===== src/rtl/count_down_8bit.sv =====
// 8-bit down-counter with a reloadable start value, one-shot or periodic operation,
// pause, and a one-cycle terminal-count pulse, sequenced by an IDLE/RUN/DONE FSM.
module count_down_8bit #(
  parameter logic [7:0] RLD_INIT = 8'hFF
) (
  input  logic       clk,
  input  logic       resetn,
  input  logic       load,
  input  logic [7:0] load_val,
  input  logic       start,
  input  logic       pause,
  input  logic       auto_reload,
  output logic [7:0] count_out,
  output logic       tc,
  output logic       busy,
  output logic       done
);

  typedef enum logic [1:0] {
    ST_IDLE = 2'b00,
    ST_RUN  = 2'b01,
    ST_DONE = 2'b10
  } state_t;

  state_t     state;
  state_t     state_next;
  logic [7:0] rld;
  logic [7:0] rld_next;
  logic [7:0] count_next;
  logic       tc_next;
  logic       at_zero;

  assign at_zero = (count_out == 8'h00);

  always_ff @(posedge clk or negedge resetn) begin
    if (!resetn) begin
      state     <= ST_IDLE;
      count_out <= 8'h00;
      rld       <= RLD_INIT;
      tc        <= 1'b0;
    end else begin
      state     <= state_next;
      count_out <= count_next;
      rld       <= rld_next;
      tc        <= tc_next;
    end
  end

  // LOAD overrides everything else, including a coincident START.
  always_comb begin
    state_next = state;
    count_next = count_out;
    rld_next   = rld;
    tc_next    = 1'b0;
    if (load) begin
      rld_next   = load_val;
      count_next = load_val;
      state_next = ST_IDLE;
    end else begin
      case (state)
        ST_IDLE: begin
          if (start) state_next = ST_RUN;
        end
        ST_RUN: begin
          if (!pause) begin
            if (!at_zero) begin
              count_next = count_out - 8'd1;
            end else begin
              // AUTO_RELOAD matters only here, at the zero-count edge.
              tc_next = 1'b1;
              if (auto_reload) count_next = rld;
              else             state_next = ST_DONE;
            end
          end
        end
        ST_DONE: begin
          if (start) begin
            count_next = rld;
            state_next = ST_RUN;
          end
        end
        default: state_next = ST_IDLE;
      endcase
    end
  end

  assign busy = (state == ST_RUN);
  assign done = (state == ST_DONE);

endmodule


===== config.mk =====
export PLATFORM = ihp-sg13g2
export DESIGN_NAME = count_down_8bit
export DESIGN_NICKNAME = d
export VERILOG_FILES = /design/src/rtl/count_down_8bit.sv
export SDC_FILE = /design/constraint.sdc
export NUM_CORES = 1
export LEC_CHECK = 0
export ABC_CLOCK_PERIOD_IN_PS = 2750
export BUFFER_PORTS_ARGS = -buffer_cell sg13g2_buf_4
export CAP_MARGIN = 20
export CORE_AREA = 20 20 83 86
export CTS_CLUSTER_SIZE = 8
export DETAILED_ROUTE_END_ITERATION = 8
export DIE_AREA = 0 0 103 106
export GPL_ROUTABILITY_DRIVEN = 0
export GPL_TIMING_DRIVEN = 0
export PLACE_DENSITY = 0.8
export SLEW_MARGIN = 20
export SYNTH_ARGS = -nofsm -noshare
export SYNTH_HDL_FRONTEND = slang
export SYNTH_SLANG_ARGS = --single-unit

===== constraint.sdc =====
create_clock -name clk -period 2.75 [get_ports clk]
set_clock_uncertainty 0.2 [all_clocks]
set_input_delay 0.275 -clock clk [delete_from_list [all_inputs] [get_ports clk]]
set_output_delay 0.275 -clock clk [all_outputs]
set_load 0.02 [all_outputs]

==> out/results.txt, run 1 <==
CTS resizes: 0
Result of the run: completed
Routed Antenna Nets: 0
Sequential element share of the synthesized area: 48.3%
Number of optimization iterations in the first detailed-route pass: 4
Required time worst endpoint: 2630 ps
Number of DRC violations after detailed routing: 0
Clock-pin slew reported for the worst setup and hold paths after clock tree synthesis: 60 ps
Number of buffers inserted during clock tree synthesis: 5
Drt wl/cell: 24.3 um
Post-synthesis simple-gate area fraction: 20.7%
Combined area of all synthesized cells: 1930 um2
Dominant combinational cell family by area after synthesis: simple AND/OR/NAND/NOR gates
Smallest hold slack: 24.1 ps
Class of the tightest hold or removal check: input pin to flip-flop
Startpoint type of the worst setup path: flip-flop
Reg-to-reg setup timing slack: 1100 ps
Setup_tns: 0 ps
Total half-perimeter wirelength after legalization and detailed placement: 3.09 mm
Total core area: 3770 um2
Total gr overflow: 0
Fraction of power spent switching nets: 20.8%
Number of nets at the end of the flow: 174
RSZ-0062 raised after global routing: no
Detailed-route via count: 997
Total global routing track utilization: 5.35%
End point of the critical path: count_out[5]
Relative slew margins: 88.3%
Clock latency reported for the late side of the worst-skew pair: 190 ps
Width of the die: 103 um
Count of unique library cells instantiated by Yosys: 26
Post-synth top flop: sg13g2_dfrbpq_1
Clock tree from TritonCTS: built
VDD IR-drop max: 1150 uV
Pins over their fanout limit: 0
Worst setup EP type: flip-flop
Total power after layout: 618 uW
Data arrival, critical path: 1520 ps
Starting density of the core: 51.1%
N_taps: 0
Setup WS post-layout: 1100 ps
Slew @ Worst Pin: 293 ps
I/O Pins: 25
Post-Synthesis Net Count: 136
Origin of the critical flop-to-flop path: state[0]
Endpoint of the most critical register-to-register path: count_out[5]
Count of input and output buffers: 23
Number of H-tree levels: 2
Die outline area: 10900 um2
Count of warnings emitted by yosys: 1
Hold buffer count at CTS: 0
Switching component of the power: 128 uW
Critical path launch point: state[0]
CTS max path bufs: 2
Violation count after the first detailed-routing iteration: 75
Relative contribution of sequential cells to total power: 67.5%
Share of the cycle needed by the critical path after routing: 59.8%
Static leakage: 0.102 uW
Placement Rows: 16
Number of synthesized register bits: 19
Depth of the most critical reg-to-reg path: 10
Total number of clock tree sinks: 19
Area fraction in compound gates after synthesis: 20.0%
CTS root buffer: sg13g2_buf_2
Maximum fanout along the worst path: 8
Internal Dissipation: 489 uW
Number of antenna violations at the first check in global routing: 0
Category of the most critical setup path: flip-flop to flip-flop
Place WS: 1150 ps
Largest net degree at the start of global routing: 9
PD cells: 261 nW/um2
Number of diodes: 0
Share of post-route cells with drive strength above 1: 20.8%
Routed vias/inst: 6.27
Fin crit period: 1650 ps
Proportion of synthesized area in mux cells: 2.83%
Max Cap Violations: 0
Number of instances in the synthesized netlist: 122
Fraction of synthesized cell area in xor and xnor cells: 1.51%
Comb power frac: 17.0%
Global-route wire length before repair: 6.46 mm
Clock Power Share: 15.5%
Area growth from synthesis to layout: 23.0%
Post CTS Setup Buffer Count: 0
Max Slew Vio Count: 0
Total wirelength of the detailed-routed design: 3.87 mm
Max Freq: 608 MHz
Count of final hold-check violations: 0
Chip Height: 106 um
Mean instance size in the synthesized netlist: 15.8 um2
Setup violations, final: 0
Via count of the first global-routing pass: 1079
==> cell type report <==
type | count | area, um2
plain buffers | 7 | 70.8
clock buffers | 5 | 45.4
clock inverters | 1 | 5.44
fillers | 202 | 1400
inverters | 10 | 56.2
multi-input cells | 86 | 869
flip-flops and latches | 19 | 931
repair buffers | 31 | 392
==> cell usage after synthesis, types with 4 or more instances <==
cell type        instances  area share [%]
sg13g2_nor2_1           10             3.8
sg13g2_nand2_1           8             3.0
sg13g2_buf_1             4             1.5
sg13g2_dfrbpq_1         19              48
sg13g2_a22oi_1           7             3.9
sg13g2_inv_1             9             2.5
sg13g2_a21o_1            5             3.3
sg13g2_o21ai_1           9             4.2
sg13g2_nand2b_1          5             2.4
sg13g2_a21oi_1          15             7.1
==> through the flow <==
step / utilization (%) / instance area, um2 / instances
detailed placement: 61.4 / 2320 / 153
global route: 62.8 / 2370 / 159
CTS: 62.8 / 2370 / 159
finish: 62.8 / 2370 / 159
global placement: 59.9 / 2260 / 145
floorplan: - / 1930 / 122
==> worst max-delay path, cell delays in order, from the launching register on <==
cell,delay (ps)
sg13g2_dfrbpq_1,210
sg13g2_nand2b_1,90
sg13g2_buf_2,90
sg13g2_buf_1,150
sg13g2_inv_2,110
sg13g2_a22oi_1,110
sg13g2_o21ai_1,100
sg13g2_buf_2,100
sg13g2_buf_1,160
sg13g2_a21oi_1,100
sg13g2_a21o_1,120
==> layout by cell type (no fill, tap or decap), types with 7 or more instances in the layout <==
cell / n
sg13g2_dfrbpq_1: 19
sg13g2_buf_1: 12
sg13g2_nand2_1: 8
sg13g2_buf_2: 7
sg13g2_a21oi_1: 15
sg13g2_buf_4: 23
sg13g2_o21ai_1: 9
sg13g2_a22oi_1: 7
sg13g2_nor2_1: 10
sg13g2_inv_1: 10
==> how the worst min path moves through the flow <==
stage                            from      to  depth (start not counted)
after floorplan                rld[3]  rld[3]                          2
final                     load_val[1]  rld[1]                          2
after global routing      load_val[1]  rld[1]                          2
after global placement         rld[3]  rld[3]                          2
after detailed placement       rld[3]  rld[3]                          2
after CTS                 load_val[2]  rld[2]                          2
==> cell families (layout without fill, tap and decap cells) <==
| logic type | Yosys count | in the layout |
|---|---|---|
| mux | 3 | 3 |
| xor+xnor | 2 | 2 |
| buf+inv | 17 | 54 |
| flops | 19 | 19 |
| compound gates | 38 | 38 |
| simple gates | 43 | 43 |
==> layer usage <==
metal   up-vias  GRT usage [%]  routed length (um)
Metal1      513              -                   -
Metal2      458           13.2                1940
Metal3       26           8.79                1820
Metal4        0              0                 108
Metal5        -              0                   0
==> power by group through the flow <==
stage                     sequential [uW]  combinational, uW  clock [uW]
after CTS                             417                106        98.4
after global routing                  420                115         109
after global placement                421                100           0
final                                 417                105        95.9
after floorplan                       426               48.5           0
after detailed placement              422                106           0
==> state kept, by name, summed over array words and instances, names as in the netlist <==
name	cells
count_out	8
rld	8
state	2
tc	1
Power figures use the tool's default switching activity.
==> inputs of run 2 (changes only) <==
ABC_CLOCK_PERIOD_IN_PS = 1550   (was 2750)
clock period = 1.55 ns   (was 2.75 ns; I/O delays follow)
==> run 2 against run 1 <==
  * Sequential power increased by 78%
  * Fmax increased by 9.4%
  * Critical path depth decreased by 4
  * First-iteration DRC count increased by 52%
  * Power increased by 81%
  * Non-clock buffer count increased by 15
  * Global-route usage increased by 0.17 points
  * Register-to-register slack got worse by 1100 ps
  * Critical path type unchanged
  * Critical endpoint is now count_out[4]
  * Largest cell class unchanged
  * Highest routed layer unchanged
==> out/results.txt, run 2 (synthesis gave the netlist of run 1 again) <==
CTS max path bufs: 2 (unchanged)
Relative slew margins: 90.2% (+1.9 points)
Startpoint of the lowest-slack hold path: load
Via count of the first global-routing pass: 1112 (+3.1%)
Count of input and output buffers: 23 (unchanged)
Total wirelength of the detailed-routed design: 4.04 mm (+4.5%)
Setup WS post-layout: 45.8 ps (-1060 ps)
Number of nets at the end of the flow: 189 (+8.6%)
Routed length on Metal2: 2.00 mm (+3.0%)
Number of H-tree levels: 2 (unchanged)
Violation count after the first detailed-routing iteration: 114 (+52%)
Number of DRC violations after detailed routing: 0 (unchanged)
Leading cell type in the layout, fill and taps excluded: sg13g2_buf_4
Length of routed Metal4 wiring: 166 um (+54%)
Total half-perimeter wirelength after legalization and detailed placement: 3.09 mm (unchanged)
Max Cap Violations: 0 (unchanged)
Post-placement cell count: 153 (unchanged)
Pins over their fanout limit: 0 (unchanged)
Share of the cycle needed by the critical path after routing: 97.0% (+37 points)
Largest registers: count_out: 8 flops, rld: 8 flops, state: 2 flops
Total number of clock tree sinks: 19 (unchanged)
Result of the run: completed
Static leakage: 0.0949 uW (-7.1%)
Placement Rows: 16 (unchanged)
Area growth from synthesis to layout: 34.1%
Class of the tightest hold or removal check: input pin to flip-flop
I/O Pins: 25 (unchanged)
CTS root buffer: sg13g2_buf_2
Setup violations, final: 0 (unchanged)
Max Slew Vio Count: 0 (unchanged)
Count of final hold-check violations: 0 (unchanged)
Starting density of the core: 51.1% (unchanged)
N_taps: 0 (unchanged)
Critical path launch point: count_out[0]
Smallest hold slack: 66.7 ps (+42.6 ps)
Global-route wire length before repair: 6.71 mm (+3.9%)
Number of antenna violations at the first check in global routing: 0 (unchanged)
Number of buffers inserted during clock tree synthesis: 5 (unchanged)
Number of diodes: 0 (unchanged)
Summed area of non-filler cells in the final layout: 2580 um2 (+9.0%)
Die outline area: 10900 um2 (unchanged)
Width of the die: 103 um (unchanged)
Total gr overflow: 0 (unchanged)
Area after DPL: 2320 um2 (unchanged)
Slew @ Worst Pin: 246 ps (-47.8 ps)
Drt wl/cell: 23.2 um (-4.5%)
Fin cells: 174 (+9.4%)
Clock tree from TritonCTS: built
Maximum fanout along the worst path: 8 (unchanged)
PD cells: 433 nW/um2 (+66%)
Metal3 layer wire length in the routed design: 1.88 mm (+3.2%)
Origin of the critical flop-to-flop path: count_out[0]
Total core area: 3770 um2 (unchanged)
Fin crit period: 1500 ps (-141 ps)
Routed vias/inst: 6.19 (-1.3%)
Chip Height: 106 um (unchanged)
Reg-to-reg setup timing slack: 50 ps (-1060 ps)
Startpoint type of the worst setup path: flip-flop
Top library cells by usage in the layout, fill and taps aside: 24 x sg13g2_buf_4, 18 x sg13g2_dfrbpq_1, 15 x sg13g2_buf_1, 15 x sg13g2_a21oi_1
Max Freq: 665 MHz (+9.4%)
Total global routing track utilization: 5.52% (+0.17 points)
Worst setup EP type: flip-flop
Detailed-route via count: 1077 (+8.0%)
VDD IR-drop max: 2150 uV (+87%)
Number of optimization iterations in the first detailed-route pass: 4 (unchanged)
Share of post-route cells with drive strength above 1: 20.7% (-0.065 points)
Required time worst endpoint: 1430 ps (-1200 ps)
Data arrival, critical path: 1380 ps (-140 ps)
Largest net degree at the start of global routing: 9 (unchanged)
Category of the most critical setup path: flip-flop to flip-flop
Final core utilization: 68.5% (+5.7 points)
Clock-pin slew reported for the worst setup and hold paths after clock tree synthesis: 60 ps (about the same)
Place WS: -52.3 ps (-1200 ps)
Routed Antenna Nets: 0 (unchanged)
Clock latency reported for the late side of the worst-skew pair: 190 ps (about the same)
Top Layer Used: Metal4
-- run 2: cell types whose count changed in the layout (fill, tap and decap cells not counted), sizes merged --
cell	change
dlygate4sd3	+10
buf	+5
-- run 2: worst paths after layout --
kind,endpoint,cells past startpoint
worst min-delay path,rld[7],3
worst max-delay path,count_out[4],6
worst max register to register,count_out[4],6
worst min register to register,rld[3],2
max in group asynchronous,count_out[5],3
min in group asynchronous,tc,2
-- run 2: repair_timing --
item / in CTS / in global routing
gates cloned: 0 / 0
hold buffers: 10 / 0
setup buffers: 2 / 3
pin swaps: 1 / 2
endpoints found under the hold margin: 14 / 0
resized for setup: 2 / 3
setup endpoints to repair: 5 / 5
-- run 2: worst max-delay path, cell delays in order (launching register included) --
cell and delay, ps:
sg13g2_dfrbpq_2 240, sg13g2_or4_1 260, sg13g2_nor4_2 200, sg13g2_or2_1 140, sg13g2_buf_8 90, sg13g2_mux2_1 150
sg13g2_mux2_1 110
-- run 2: metal layers --
layer   track usage, %  vias up
Metal2            13.9      499
Metal4               0        0
Metal3            8.89       32
Metal1               -      546
Metal5               0        -
-- run 2: power by group --
part | internal [uW] | switching, uW
clock network | 66.1 | 105
logic | 112 | 93.3
registers | 706 | 34.9
total | 884 | 233
-- run 2: cell type report --
| cell class | instances | area, um2 |
|---|---|---|
| plain buffers | 7 | 70.8 |
| flip-flops and latches | 19 | 933 |
| multi-input cells | 86 | 869 |
| inverters | 10 | 59.9 |
| repair buffers | 46 | 601 |
| clock inverters | 1 | 5.44 |
| clock buffers | 5 | 45.4 |
| fillers | 179 | 1190 |
-- run 2: stage by stage --
step,total power (uW),TNS (ps)
finish,1120,0
global placement,925,-9.38
global route,1160,-54.7
CTS,1120,0
floorplan,843,0
detailed placement,936,-129
==> inputs of run 3 (changes only) <==
ABC_CLOCK_PERIOD_IN_PS = 1400   (was 1550)
clock period = 1.4 ns   (was 1.55 ns; I/O delays follow)
==> run 3 against run 2 <==
  * The flow now finishes with violations (setup timing)
  * Via count is 10% higher
  * First-iteration DRC count is 20% lower
  * Die area stayed put
  * Flip-flop and latch count stayed put
  * Register-to-register slack worse by 95 ps
  * Clock power is 25% higher
  * Combinational power is 40% higher
  * Cell area is 10% higher
  * Fmax is 3.8% higher
  * Count of clock-buffer cells in the layout is 2 higher
  * Global-route usage is 0.66 points higher
==> out/results.txt, run 3 (synthesis gave the netlist of run 1 again) <==
Total number of clock tree sinks: 19 (unchanged)
Number of antenna violations at the first check in global routing: 0 (unchanged)
I/O Pins: 25 (unchanged)
Number of buffers inserted during clock tree synthesis: 5 (unchanged)
Class of the tightest hold or removal check: input pin to flip-flop
Violations in the final reports: setup timing
Data arrival, critical path: 1340 ps (-40 ps)
Busiest layer in global routing: Metal2
Violation count after the first detailed-routing iteration: 91 (-20%)
Chip Height: 106 um (unchanged)
Relative slew margins: 90.8% (+0.59 points)
Total half-perimeter wirelength after legalization and detailed placement: 3.24 mm (+4.8%)
Worst setup EP type: flip-flop
Global Route Metal4 Usage: 0% (unchanged)
Clock latency reported for the late side of the worst-skew pair: 200 ps (about the same)
Routed Antenna Nets: 0 (unchanged)
Number of H-tree levels: 2 (unchanged)
Leading cell type in the layout, fill and taps excluded: sg13g2_buf_1
Number of nets at the end of the flow: 209 (+11%)
N_taps: 0 (unchanged)
Depth of the most critical reg-to-reg path: 7 (+1)
Startpoint type of the worst setup path: flip-flop
Max Freq: 690 MHz (+3.8%)
Top library cells by usage in the layout, fill and taps aside: 32 x sg13g2_buf_1, 23 x sg13g2_buf_4, 13 x sg13g2_a21oi_1
Count of cells along the worst hold path: 5 (+2)
Setup_tns: -133 ps (-133 ps)
CTS root buffer: sg13g2_buf_2
CTS max path bufs: 2 (unchanged)
RSZ-0062 raised after global routing: yes
Category of the most critical setup path: flip-flop to flip-flop
Total wirelength of the detailed-routed design: 4.68 mm (+16%)
Summed area of non-filler cells in the final layout: 2840 um2 (+10%)
Drt wl/cell: 23.9 um (+2.9%)
Starting density of the core: 51.1% (unchanged)
Clock-pin slew reported for the worst setup and hold paths after clock tree synthesis: 70 ps (about the same)
Setup WS post-layout: -49.7 ps (-95.5 ps)
Max Slew Vio Count: 0 (unchanged)
Area growth from synthesis to layout: 47.6%
Width of the die: 103 um (unchanged)
Max Cap Violations: 0 (unchanged)
Result of the run: finished with violations
Via count of the first global-routing pass: 1114 (+0.18%)
Maximum fanout along the worst path: 6 (-2)
Slew @ Worst Pin: 231 ps (-14.8 ps)
Area after DPL: 2320 um2 (about the same)
Final core utilization: 75.3% (+6.9 points)
Setup violations, final: 4 (+4)
Routed vias/inst: 6.05 (-2.2%)
Metal2 Use GR: 17.1% (+3.2 points)
Clock tree from TritonCTS: built
Fin crit period: 1450 ps (-54.5 ps)
Fin cells: 196 (+13%)
Metal3 capacity usage during global routing: 8.85% (-0.033 points)
Share of the cycle needed by the critical path after routing: 104% (+6.5 points)
Count of input and output buffers: 23 (unchanged)
Number of optimization iterations in the first detailed-route pass: 4 (unchanged)
Largest registers: count_out: 8 flops, rld: 8 flops, state: 2 flops
Die outline area: 10900 um2 (unchanged)
Post-placement cell count: 153 (unchanged)
Required time worst endpoint: 1290 ps (-140 ps)
VDD IR-drop max: 5470 uV (+150%)
Total gr overflow: 0 (unchanged)
Total power after layout: 1320 uW (+18%)
Number of diodes: 0 (unchanged)
Count of final hold-check violations: 0 (unchanged)
Total core area: 3770 um2 (unchanged)
Total global routing track utilization: 6.18% (+0.66 points)
Share of post-route cells with drive strength above 1: 27.6% (+6.9 points)
Global-route wire length before repair: 7.25 mm (+8.0%)
Number of DRC violations after detailed routing: 0 (unchanged)
Pins over their fanout limit: 0 (unchanged)
Placement Rows: 16 (unchanged)
PD cells: 464 nW/um2 (+7.2%)
Largest net degree at the start of global routing: 9 (unchanged)
Static leakage: 0.0845 uW (-11%)
Detailed-route via count: 1186 (+10%)
## run 3: cell types whose count changed in the layout (fill, tap and decap cells not counted), sizes merged
cell  before  now
buf       48   70
## run 3: worst max-delay path, cell delays in order, from the launching register on
cell             delay [ps]
sg13g2_dfrbpq_2         220
sg13g2_or4_1            260
sg13g2_buf_1             90
sg13g2_o21ai_1          120
sg13g2_buf_2            130
sg13g2_mux2_1           170
sg13g2_nor3_2            70
sg13g2_or2_1             80
## run 3: area by class of cell
cell class                 count  area [um2]
clock inverter                 1        5.44
multi-input combinational     86         898
fill                         154         931
inverter                      10        68.9
timing repair buffer          66         793
sequential                    19         947
clock buffer                   7        59.9
buffer                         7        70.8
## run 3: worst paths after layout
kind / start / end / slack (ps)
worst max register to register: count_out[4] / count_out[1] / -50
worst min-delay path: auto_reload / state[1] / 60
worst min register to register: rld[4] / rld[4] / 110
worst max-delay path: count_out[4] / count_out[1] / -50
max in group asynchronous: resetn / count_out[0] / 630
min in group asynchronous: resetn / rld[7] / 70
## run 3: routing by layer
metal / vias to the layer above / routed length (um) / part of all wire, %
Metal4: 0 / 280 / 6.0
Metal1: 593 / - / -
Metal3: 54 / 1920 / 41
Metal5: - / 0 / 0
Metal2: 539 / 2480 / 53
## run 3: timing repair
item,in CTS,in global routing
hold endpoints to repair,17,0
setup endpoints to repair,8,8
setup buffers,15,10
resized for setup,14,9
hold buffers,10,0
pin swaps,6,13
cloned,0,0
## run 3: power by group
part | switching [uW] | total, uW | internal [uW]
sequential | 29.5 | 818 | 789
clock | 125 | 214 | 89.2
combinational | 134 | 286 | 152
## run 3: metrics by stage
step | hold WS [ps] | setup WS (ps)
after floorplan | 1.44 | -10.8
after global placement | 86.0 | -95.1
after detailed placement | 91.0 | -221
after CTS | 35.1 | 6.27
after global routing | 47.5 | -87.0
final | 59.4 | -49.7
